### src/rtl/boolfn_tt_engine.sv
// Truth-table Boolean function engine: single-vector evaluation and streamed sweep.
// Define BOOLFN_ONESCNT_EN to build the ones_cnt counter; otherwise ones_cnt is tied to 0.
module boolfn_tt_engine #(
  parameter int N_IN = 4
) (
  input  logic            clk,
  input  logic            rst,
  input  logic            tt_we,
  input  logic [N_IN-1:0] tt_addr,
  input  logic            tt_din,
  input  logic            ev_valid,
  input  logic [N_IN-1:0] ev_x,
  output logic            ev_ready,
  output logic            ev_out_valid,
  output logic            ev_f,
  input  logic            sw_start,
  input  logic            sw_ready,
  output logic            sw_valid,
  output logic [N_IN-1:0] sw_x,
  output logic            sw_f,
  output logic            sw_last,
  output logic            busy,
  output logic            done,
  output logic [N_IN:0]   ones_cnt
);

  localparam int D = 1 << N_IN;

  localparam logic [1:0] IDLE   = 2'd0;
  localparam logic [1:0] LOAD   = 2'd1;
  localparam logic [1:0] STREAM = 2'd2;
  localparam logic [1:0] DONE   = 2'd3;

  logic [D-1:0]    tt;
  logic [1:0]      state;
  logic [N_IN-1:0] nxt;

  assign busy     = (state == LOAD) || (state == STREAM);
  assign ev_ready = !busy;
  assign nxt      = sw_x + N_IN'(1);

  always_ff @(posedge clk) begin
    if (rst) begin
      tt           <= '0;
      state        <= IDLE;
      ev_out_valid <= 1'b0;
      ev_f         <= 1'b0;
      sw_valid     <= 1'b0;
      sw_x         <= '0;
      sw_f         <= 1'b0;
      sw_last      <= 1'b0;
      done         <= 1'b0;
    end else begin
      // Evaluation reads the table before any same-edge write lands
      if (tt_we && !busy) tt[tt_addr] <= tt_din;
      ev_out_valid <= ev_valid && !busy;
      if (ev_valid && !busy) ev_f <= tt[ev_x];
      done <= 1'b0;
      unique case (state)
        IDLE: begin
          if (sw_start) begin
            sw_x  <= '0;
            state <= LOAD;
          end
        end
        LOAD: begin
          sw_valid <= 1'b1;
          sw_x     <= '0;
          sw_f     <= tt[0];
          sw_last  <= 1'(D == 1);
          state    <= STREAM;
        end
        STREAM: begin
          if (sw_valid && sw_ready) begin
            if (sw_last) begin
              sw_valid <= 1'b0;
              sw_last  <= 1'b0;
              done     <= 1'b1;
              state    <= DONE;
            end else begin
              sw_x    <= nxt;
              sw_f    <= tt[nxt];
              sw_last <= &nxt;
            end
          end
        end
        DONE: state <= IDLE;
        default: state <= IDLE;
      endcase
    end
  end

`ifdef BOOLFN_ONESCNT_EN
  logic [N_IN:0] ones_q;
  logic          beat_acc;

  assign beat_acc = (state == STREAM) && sw_valid && sw_ready;

  always_ff @(posedge clk) begin
    if (rst) begin
      ones_q <= '0;
    end else if (state == IDLE && sw_start) begin
      ones_q <= '0;
    end else if (beat_acc && sw_f) begin
      ones_q <= ones_q + (N_IN+1)'(1);
    end
  end

  assign ones_cnt = ones_q;
`else
  assign ones_cnt = '0;
`endif

endmodule

### config.mk
export PLATFORM = asap7
export DESIGN_NAME = boolfn_tt_engine
export DESIGN_NICKNAME = d
export VERILOG_FILES = /design/src/rtl/boolfn_tt_engine.sv
export SDC_FILE = /design/constraint.sdc
export NUM_CORES = 1
export LEC_CHECK = 0
export BUFFER_PORTS_ARGS = -buffer_cell BUFx3_ASAP7_75t_R
export CORE_UTILIZATION = 50
export CORNER = BC
export DETAILED_ROUTE_END_ITERATION = 6
export GPL_TIMING_DRIVEN = 1
export PLACE_DENSITY = 0.76
export SLEW_MARGIN = 20
export SYNTH_ARGS = -nofsm -noshare
export SYNTH_HDL_FRONTEND = slang
export SYNTH_SLANG_ARGS = --single-unit
### constraint.sdc
# times in ps, capacitances in fF
create_clock -name clk -period 200 [get_ports clk]
set_input_delay 10 -clock clk [delete_from_list [all_inputs] [get_ports clk]]
set_output_delay 10 -clock clk [all_outputs]
set_load 0.5 [all_outputs]
Yosys cells after proc, flatten, opt, wreduce, memory -nomap -nowiden
Index checks and enable logic that the tools add are counted.
{"block": "classes", "add_sub_neg": 1, "mul": 0, "div": 0, "order_cmp": 4, "n_eq_ne": 7, "n_shift": 0, "n_mux": 25, "bitwise": 2, "n_reduce_logical": 16}
{"cell": "16-bit bitwise mux", "count": 1}
{"cell": "4-bit by 5-bit < comparator with 1-bit output, second input constant", "count": 3}
{"cell": "4-bit two-way mux", "count": 3}
{"cell": "4-bit case mux with 3 select lines", "count": 1}
{"cell": "1-bit two-way mux", "count": 10}
{"cell": "3-bit AND reduction", "count": 3}
{"cell": "1-bit binary-select mux with 4-bit select", "count": 2}
{"cell": "2-bit case mux with 4 select lines", "count": 1}
{"cell": "4-bit AND reduction", "count": 2}
{"cell": "2-bit two-way mux", "count": 3}
{"cell": "2-bit inequality test, second input constant", "count": 3}
{"cell": "1-bit case mux with 2 select lines", "count": 3}
{"cell": "4-bit by 1-bit adder with 4-bit output, second input constant", "count": 1}
{"cell": "1-bit demux with 4-bit select", "count": 1}
{"cell": "2-bit equality test, second input constant", "count": 2}
{"cell": "4-bit by 1-bit greater-or-equal comparator with 1-bit output, second input constant", "count": 1}
{"cell": "1-bit logical AND", "count": 4}
{"cell": "3-bit nonzero test", "count": 1}
{"cell": "3-bit OR reduction", "count": 1}
{"cell": "2-bit by 1-bit equality test with 1-bit output, second input constant", "count": 1}
{"cell": "2-bit logical NOT", "count": 1}
{"cell": "2-bit by 1-bit inequality test with 1-bit output, second input constant", "count": 1}
{"cell": "1-bit NOT", "count": 2}
{"cell": "2-bit AND reduction", "count": 1}
{"cell": "other kinds (3)", "count": 3}
{"block": "totals", "ff_bits": 28, "latch_bits": 0, "ram_bits": 0, "rom_bits": 0, "inputBits": 15, "out_inout_bits": 17, "wordCells": 64, "n_memories": 0}

Logic depth before layout (Yosys ltp)
Gate-level depths: netlist of the first run.
{"block": "depth", "ltp_word": 6, "mapped_depth": 7}

Worst setup path before layout of the first run
No wires, ideal clock.
{"block": "synth_path", "path_type": "register to register", "from": "register state[0]", "to": "register tt[0]", "setup_time_ps": 10.1, "t_arrival_ps": 183.0, "required_ps": 189.9, "path_slack_ps": 6.9, "path_stages_with_launch": 8, "n_path_buf": 2, "synth_period_minus_slack_ps": 193.1, "path_cell_list": "DFFHQNx1 > BUFx6f > XNOR2x2 > INVx5 > OR4x1 > BUFx6f > OR4x1 > OA211x2"}
{"block": "synth_between", "elab_chain_len": 4, "elab_cells_between_ends": 5, "classes_between": "eq/ne: 2; reduce/logical: 3"}
{"item": "start, declared", "line": "35", "text": "logic [1:0] state;"}
{"item": "start signal, assigned", "line": "45", "text": "state <= IDLE;"}
{"item": "start signal, assigned", "line": "63", "text": "state <= LOAD;"}
{"item": "start signal, assigned", "line": "71", "text": "state <= STREAM;"}
{"item": "2-bit by 1-bit equality test with 1-bit output or 2-bit equality test (tied branches)", "line": "38", "text": "assign busy = (state == LOAD) || (state == STREAM);"}
{"item": "1-bit logical OR (*)", "line": "38"}
{"item": "1-bit logical NOT (*)"}
{"item": "via ev_ready", "line": "13", "text": "output logic ev_ready,"}
{"item": "1-bit logical AND (*)", "line": "55", "text": "if (tt_we && !busy) tt[tt_addr] <= tt_din;"}
{"item": "end signal, assigned by index", "line": "55"}
{"item": "end, declared", "line": "34", "text": "logic [D-1:0] tt;"}
The timed path passes the listed nets; every way through them passes the cells marked *.
A chain may end at the register's enable or synchronous reset.

Final worst setup path of the first run
{"block": "layout_path", "from": "register state[1]", "to": "register tt[9]"}
{"block": "layout_between", "elab_chain_len": 4, "elab_cells_between_ends": 5, "classes_between": "eq/ne: 2; reduce/logical: 3"}
{"item": "2-bit by 1-bit equality test with 1-bit output or 2-bit equality test (tied branches)", "line": "38"}
{"item": "1-bit logical OR (*)", "line": "38"}
{"item": "1-bit logical NOT (*)", "line": "55"}
{"item": "1-bit logical AND (*)", "line": "55"}
Mark *: on every way between the ends. The rest lies on a longest branch, timed or not.

==> results of run 1 <==
## Yosys cell counts (3+ instances only)
cell type | number | area share (%)
AND2x2 | 8 | 2.6
AND3x1 | 8 | 2.6
AND4x2 | 4 | 1.8
AO21x1 | 12 | 3.9
AOI21x1 | 8 | 3.5
BUFx2 | 17 | 4.7
BUFx6f | 3 | 1.6
DFFHQNx1 | 28 | 31
INVx1 | 34 | 5.6
NAND2x1 | 29 | 9.5
NOR2x1 | 7 | 2.3
OA211x2 | 28 | 12
OA21x2 | 15 | 5.8
OR3x1 | 7 | 2.3
OR4x1 | 5 | 1.9
## state kept, by name, indices dropped and copies added, names as in the netlist
register      flops
tt               16
sw_f              1
sw_x              4
state             2
sw_last           1
sw_valid          1
done              1
ev_f              1
ev_out_valid      1
## power breakdown
part	leakage, nW	total [mW]	internal [mW]	switching [mW]
registers	4.60	0.223	0.219	0.00443
logic	16.2	0.100	0.0487	0.0513
clock network	0.130	0.0821	0.0207	0.0614
total	20.9	0.406	0.288	0.117
## metal layers
metal | global-route usage (%) | share of wire (%)
M2 | 18.85 | 43
M3 | 13.57 | 46
M4 | 2.110 | 8.9
M5 | 1.958 | 2.1
M6 | 0 | 0
M7 | 0 | 0
## what timing repair did
action                    CTS  global route
hold endpoints to repair   15             0
hold buffers                9             0
setup buffers               0             0
## cell type report
cell class | count | area (um2) | share of cell area (%)
clock buffer | 3 | 0.2187 | 0.7150
timing repair buffer | 44 | 3.776 | 12.35
tap | 52 | 1.516 | 4.957
inverter | 35 | 1.589 | 5.195
sequential | 28 | 8.165 | 26.69
tie | 5 | 0.2187 | 0.7150
multi-input combinational | 148 | 15.10 | 49.38
## through the flow
stage	power (mW)	hold WS (ps)
floorplan	0.3052	10.01
global placement	0.3269	22.76
CTS	0.4062	0.3619
finish	0.4056	0.7749
global route	0.4164	0.3629
detailed placement	0.3272	22.94
## logic make-up (layout without fill, tap and decap cells)
group           count (synthesis)  count (layout)
simple gates                   77              77
compound gates                 69              69
buf+inv                        55              82
flops                          28              28
xor+xnor                        2               2
other cells                     1               5
## worst max-delay path, stage by stage, from the launching register on
cell	delay, ps
DFFHQNx1	45
XNOR2x2	29
BUFx6f	17
AND4x2	38
NAND2x1	13
NAND2x1	9
OA211x2	20
## how the worst max path moves through the flow
stage | startpoint | endpoint | slack [ps] | depth (start not counted)
finish | state[1]$_SDFFE_PP0P_ | tt[9]$_SDFFE_PP0P_ | 19 | 6
global route | state[1]$_SDFFE_PP0P_ | tt[9]$_SDFFE_PP0P_ | 14 | 6
CTS | state[1]$_SDFFE_PP0P_ | tt[9]$_SDFFE_PP0P_ | 20 | 6
detailed placement | state[1]$_SDFFE_PP0P_ | tt[0]$_SDFFE_PP0P_ | 20 | 5
global placement | state[1]$_SDFFE_PP0P_ | tt[0]$_SDFFE_PP0P_ | 23 | 5
floorplan | state[0]$_SDFFE_PP0P_ | tt[0]$_SDFFE_PP0P_ | 7 | 7
==> reports/qor.yml, run 1 <==
status: "complete, no violations"
synth_flop_cell: "DFFHQNx1"
wl_m4_um: 46
rr_startpoint: "state[1]$_SDFFE_PP0P_"
hp-start: "tt_addr[0]"
place_area_um2: 29.71
die_h_um: 9.290
cp-start-kind: "register"
worstPathArrival_ps: 211
relSlewSlack_pct: 69.63
fillers: 267
firstDrtPassIters: 4
gp_congestion: 0.5231
period_share_pct: 90.63
synth_seq_cells: 28
slew_viol_final: 0
fin_cells: 315
post_drt_wl_per_cell_um: 1.635
cts_resized: 0
crit_fanout: 8
pre_cts_slack_ps: 19.95
synth_xor_area_share_pct: 1.207
cts_buffers: 3
max_freq_mhz: 5517
netlist-cell-type-count: 28
leakagePower_nw: 20.89
setup_viol: 0
r2r_setup_slack_ps: 19
endpoint_kind: "register"
avgSynthCellArea_um2: 0.1146
grt_pass1_vias: 1835
path_class: "reg -> reg"
cts_max_level: 1
worst_pin_slew_ps: 97.18
power.density_mw_per_mm2: 13260
yosysWarnings: 1
vias: 2082
yosys.area_share.simple_pct: 26.77
drive_above_1_share_pct: 41.83
dieArea_um2: 86.30
portBuffers: 26
hold_viol_final: 0
required_ps: 229
hold_path_class: "in -> reg"
grt_use_total_pct: 7.500
clock_skew_ps: 3.587
drt_iter0_drc: 48
synth_comb_area_leader: "compound AO/OA/AOI/OAI gates"
num_io_pins: 32
grt_overflow: 0
cts_root_buf: "BUFx2"
fin_util_pct: 60.22
m2Wirelength_um: 220
hold_path_depth: 4
drv_cap: 0
synthAdderAreaFrac_pct: 0
layout_setup_ws_ps: 18.74
min_to: "tt[3]$_SDFFE_PP0P_"
netlist_area_um2: 26.58
diodes: 0
core_area_um2: 50.80
fin_area_um2: 30.59
postRouteAntennaNets: 0
clockBufferDepth: 2
cts_tree: "done"
num_rows: 26
chipWidth_um: 9.290
post-route-min-period_ps: 181.3
synth_compound_area_share_pct: 28.85
routed_wl_um: 515
r2r_end: "tt[9]$_SDFFE_PP0P_"
finalSetupTns_ps: 0
place_hpwl_um: 398.9
synth-seq-area-share_pct: 30.72
areaGrowthSynthToFinish_pct: 15.09
clk_latency_ps: 38
postSynth.asyncResetShare_pct: 0
reg2regPathDepth: 6
cts.clk_slew.worst_paths_ps: 34
placedCellCount: 303
via_per_inst: 6.610
route.m3.wl_um: 236
peakVddDrop_v: 0.003456
final_nets: 280
initial_core_util_pct: 52.32
rsz0062_at_grt: "no"
clock_sinks: 28
netlist_instances: 232
final_cell_mix: "INVx1, BUFx3, NAND2x1"
grt_pass1_wl_um: 842
drc_errors: 0
grt_start_max_net_pins: 23
Note: power is estimated with default switching activity, not from simulation.
==> run 2, diff against run 1 <==
--- a/config.mk
+++ b/config.mk
@@ -10,7 +10,7 @@
 export CORNER = BC
 export DETAILED_ROUTE_END_ITERATION = 6
 export GPL_TIMING_DRIVEN = 1
-export PLACE_DENSITY = 0.76
+export PLACE_DENSITY = 0.73
 export SLEW_MARGIN = 20
 export SYNTH_ARGS = -nofsm -noshare
 export SYNTH_HDL_FRONTEND = slang
==> constraint.sdc (replaced) <==
# times in ps, capacitances in fF
create_clock -name clk -period 220 [get_ports clk]
set_input_delay 11 -clock clk [delete_from_list [all_inputs] [get_ports clk]]
set_output_delay 11 -clock clk [all_outputs]
set_load 0.5 [all_outputs]
==> run 2 against run 1 <==
  * The flow now finishes with violations (negative hold slack)
  * Sequential share of layout area increased by 0.49 points
  * Sequential power decreased by 9.0%
  * Total power decreased by 9.6%
  * Routed wire length decreased by 1.2%
  * Die area unchanged
  * Final area decreased by 1.8%
  * Worst hold slack got worse by 0.80 ps
  * Clock power decreased by 6.2%
  * Critical path depth unchanged
==> reports/qor.yml, run 2 (synthesis results as in run 1) <==
busiest_layer: "M2"
use_m3_pct: 13.10
power.density_mw_per_mm2: 12210
clock_sinks: 28
required_ps: 250
regMostFlops: "tt"
via_per_inst: 6.612
postCtsSetupBuffers: 0
hold_slack_ps: -0.02700
grt_pass1_wl_um: 827
worstPathArrival_ps: 218
portBuffers: 26
gp_congestion: 0.5123
drc_errors: 0
core_area_um2: 50.80
worst_pin_slew_ps: 102.2
clockBufferDepth: 2
grt_start_max_net_pins: 23
endpoint_kind: "register"
fin_cells: 309
initial_core_util_pct: 52.32
final_common_cell: "INVx1"
routed_wl_um: 509
hold_viol_final: 1
post-route-min-period_ps: 188.2
peakVddDrop_v: 0.003182
cts_root_buf: "BUFx2"
grt_use_total_pct: 7.411
route.m3.wl_um: 229
vias: 2043
drt_iter0_drc: 26
place_hpwl_um: 390.5
firstDrtPassIters: 3
clk_latency_ps: 39
drive_above_1_share_pct: 40.47
grt_overflow: 0
grt_pass1_vias: 1800
slew_viol_final: 0
cts_max_level: 1
wl_m4_um: 53
final_nets: 274
postRouteAntennaNets: 0
period_share_pct: 85.54
num_rows: 26
chipWidth_um: 9.290
post_drt_wl_per_cell_um: 1.647
num_io_pins: 32
final_cell_mix: "INVx1, BUFx3, NAND2x1"
areaGrowthSynthToFinish_pct: 13.00
m2_usage_pct: 18.76
reg_top3: "tt x16, sw_x x4, state x2"
relSlewSlack_pct: 68.07
drv_cap: 0
setup_viol: 0
hold_path_class: "in -> reg"
finalSetupTns_ps: 0
die_h_um: 9.290
status: "complete, but fails checks"
rsz0062_at_grt: "no"
cp-start-kind: "register"
cts_buffers: 3
max_freq_mhz: 5314
largest_register_ffs: 16
diodes: 0
cts.clk_slew.worst_paths_ps: 35
dieArea_um2: 86.30
grtUsagem4_pct: 2.110
failed_checks: "negative hold slack"
crit_fanout: 9
leakagePower_nw: 20.15
path_class: "reg -> reg"
placedCellCount: 299
m2Wirelength_um: 211
clock_skew_ps: 4.158
cts_tree: "done"
run 2: through the flow:
| step | hold slack, ps | util (%) | setup WS, ps | cell area (um2) | total power, mW |
|---|---|---|---|---|---|
| 6_report | -0.02700 | 59.13 | 31.80 | 30.03 | 0.3667 |
| 5_1_grt | 0.1837 | 59.13 | 26.09 | 30.03 | 0.3758 |
| 4_1_cts | 0.04098 | 59.13 | 32.90 | 30.03 | 0.3674 |
| 3_5_place_dp | 23.88 | 57.69 | 33.99 | 29.31 | 0.2942 |
| 3_3_place_gp | 23.89 | 57.69 | 35.05 | 29.31 | 0.2939 |
| 2_1_floorplan | 11.01 | - | 26.86 | 26.75 | 0.2774 |
run 2: final timing paths:
kind	slack (ps)	to	depth (start not counted)	startpoint
setup / recovery	32	tt[3]$_SDFFE_PP0P_	6	state[0]$_SDFFE_PP0P_
hold reg to reg	47	state[0]$_SDFFE_PP0P_	1	state[0]$_SDFFE_PP0P_
hold / removal	-0.03	tt[4]$_SDFFE_PP0P_	2	tt_din
setup reg to reg	32	tt[3]$_SDFFE_PP0P_	6	state[0]$_SDFFE_PP0P_
run 2: power by group:
| part | switching [mW] | internal, mW | leakage (nW) |
|---|---|---|---|
| combinational | 0.0452 | 0.0411 | 15.4 |
| sequential | 0.00420 | 0.199 | 4.60 |
| clock | 0.0581 | 0.0189 | 0.130 |
| total | 0.108 | 0.259 | 20.1 |
run 2: critical path, stage by stage, from the launching register on:
cell and delay (ps):
DFFHQNx1 51, XNOR2x2 36, INVx5 6, OR4x1 36
BUFx3 21, OAI21x1 9, AND3x1 18
run 2: per-layer routing:
metal / up-vias / share of wire [%]
M6: 0 / 0
M7: - / 0
M3: 114 / 45
M2: 1076 / 41
M4: 14 / 10
M5: 0 / 2.8
M1: 839 / -
run 2: repair_timing:
| item | in CTS | in global routing |
|---|---|---|
| resized for setup | 0 | 0 |
| hold buffers | 7 | 0 |
| endpoints found under the hold margin | 9 | 0 |
run 2: final cells by class:
| type | count | area (um2) |
|---|---|---|
| timing repair buffer | 38 | 3.222 |
| sequential | 28 | 8.165 |
| tap | 52 | 1.516 |
| tie | 5 | 0.2187 |
| inverter | 35 | 1.589 |
| clock buffer | 3 | 0.2187 |
| multi-input combinational | 148 | 15.10 |
| fill | 299 | 20.76 |
==> run 3, diff against run 2 <==
--- a/config.mk
+++ b/config.mk
@@ -6,11 +6,13 @@
 export NUM_CORES = 1
 export LEC_CHECK = 0
 export BUFFER_PORTS_ARGS = -buffer_cell BUFx3_ASAP7_75t_R
-export CORE_UTILIZATION = 50
+export CELL_PAD_IN_SITES_DETAIL_PLACEMENT = 0
+export CELL_PAD_IN_SITES_GLOBAL_PLACEMENT = 1
+export CORE_UTILIZATION = 47
 export CORNER = BC
 export DETAILED_ROUTE_END_ITERATION = 6
 export GPL_TIMING_DRIVEN = 1
-export PLACE_DENSITY = 0.73
+export PLACE_DENSITY_LB_ADDON = 0.1
 export SLEW_MARGIN = 20
 export SYNTH_ARGS = -nofsm -noshare
 export SYNTH_HDL_FRONTEND = slang
==> run 3 against run 2 <==
  * The flow now finishes without violations
  * Die area grew 5.0%
  * Clock skew decreased by 0.37 ps
  * Cell count is 1.3% higher
  * Clock-buffer cell count up 1
  * Critical endpoint is now sw_f$_SDFFE_PP0P_
  * Largest cell class unchanged
  * Largest power group unchanged
  * Highest routed layer unchanged
==> reports/qor.yml, run 3 (synthesis results as in run 1) <==
post-route-min-period_ps: 187.0
initial_core_util_pct: 48.93
ctsHoldBuffers: 9
hold_viol_final: 0
period_share_pct: 85.01
dieArea_um2: 90.63
grt_pass1_wl_um: 838
firstDrtPassIters: 4
m2Wirelength_um: 236
drive_above_1_share_pct: 40.93
status: "complete, no violations"
grt_start_max_net_pins: 23
reg2regPathDepth: 6
r2r_end: "sw_f$_SDFFE_PP0P_"
reg_top3: "tt x16, sw_x x4, state x2"
vias: 2050
r2r_setup_slack_ps: 33
slew_viol_final: 0
finalSetupTns_ps: 0
num_io_pins: 32
final_nets: 275
rsz0062_at_grt: "no"
route.m3.wl_um: 229
largest_register_ffs: 16
use_m3_pct: 13.02
wl_m4_um: 45
m2_usage_pct: 18.40
via_per_inst: 6.550
setup_viol: 0
final_common_cell: "INVx1"
max_freq_mhz: 5347
clock_sinks: 28
busiest_layer: "M2"
cts_max_level: 1
cts.clk_slew.worst_paths_ps: 35
core_area_um2: 54.33
worst_pin_slew_ps: 104.2
drv_cap: 0
rr_startpoint: "state[0]$_SDFFE_PP0P_"
min_to: "sw_valid$_SDFFE_PP0P_"
clockBufferDepth: 2
num_rows: 27
grt_pass1_vias: 1829
cts_resized: 0
cts_root_buf: "BUFx2"
totalPowerFinal_mw: 0.3800
power.density_mw_per_mm2: 12550
chipWidth_um: 9.520
startpoint: "state[0]$_SDFFE_PP0P_"
diodes: 0
relSlewSlack_pct: 67.45
areaGrowthSynthToFinish_pct: 13.88
hold_path_depth: 4
grt_overflow: 0
clock_skew_ps: 3.789
cp-start-kind: "register"
cts_buffers: 3
hold_path_class: "in -> reg"
place_area_um2: 29.28
grtUsagem4_pct: 2.251
hold_slack_ps: 0.7331
portBuffers: 26
final_cell_mix: "INVx1, BUFx3, NAND2x1"
place_hpwl_um: 400.5
required_ps: 262
routed_wl_um: 525
gp_congestion: 0.5176
die_h_um: 9.520
leakagePower_nw: 20.19
postRouteAntennaNets: 0
endpoint_kind: "register"
path_class: "reg -> reg"
post_drt_wl_per_cell_um: 1.677
clk_latency_ps: 39
peakVddDrop_v: 0.002696
drc_errors: 0
fin_area_um2: 30.27
hp-start: "rst"
grt_use_total_pct: 7.368
crit_fanout: 7
regMostFlops: "tt"
drt_iter0_drc: 31
postCtsSetupBuffers: 0
worstPathArrival_ps: 229
cts_tree: "done"
==> run 3: cell types whose count changed in the layout (fill, tap and decap cells not counted) <==
cell | before | now
BUFx4f | 0 | 1
BUFx2 | 10 | 12
BUFx3 | 31 | 30
==> run 3: worst max-delay path by stage <==
stage	slack, ps	depth (start not counted)	end
2_1_floorplan	27	7	tt[0]$_SDFFE_PP0P_
3_3_place_gp	32	5	tt[0]$_SDFFE_PP0P_
3_5_place_dp	31	5	tt[0]$_SDFFE_PP0P_
4_1_cts	35	6	sw_f$_SDFFE_PP0P_
5_1_grt	29	6	sw_f$_SDFFE_PP0P_
6_report	33	6	sw_f$_SDFFE_PP0P_
==> run 3: area by class of cell <==
type                            count  area (um2)
Tap cell                           54       1.575
Tie cell                            5      0.2187
Multi-Input combinational cell    148       15.10
Inverter                           35       1.589
Fill cell                         327       24.06
Sequential cell                    28       8.165
Timing Repair Buffer               39       3.281
Clock buffer                        4      0.3353
==> run 3: report_power, final <==
group          switching, mW  internal [mW]
combinational         0.0455         0.0412
sequential           0.00408          0.199
clock                 0.0602         0.0297
total                  0.110          0.270
==> run 3: per-stage QoR <==
stage | cells | setup slack (ps) | utilization [%]
final | 313 | 32.98 | 55.72
after global routing | 313 | 29.37 | 55.72
after CTS | 313 | 34.92 | 55.72
after detailed placement | 300 | 30.63 | 53.89
after global placement | 300 | 32.27 | 53.89
after floorplan | 236 | 26.86 | -
==> run 3: critical path, cell delays in order (launching register included) <==
cell      delay, ps
DFFHQNx1         46
BUFx3            19
INVx1            12
OR5x1            38
OA211x2          35
OR4x1            23
OA21x2           17
==> run 3: metal layers <==
| layer | vias to the layer above | share of wire, % |
|---|---|---|
| M7 | - | 0 |
| M6 | 0 | 0 |
| M5 | 0 | 2.7 |
| M4 | 19 | 8.6 |
| M3 | 121 | 44 |
| M2 | 1068 | 45 |
| M1 | 842 | - |
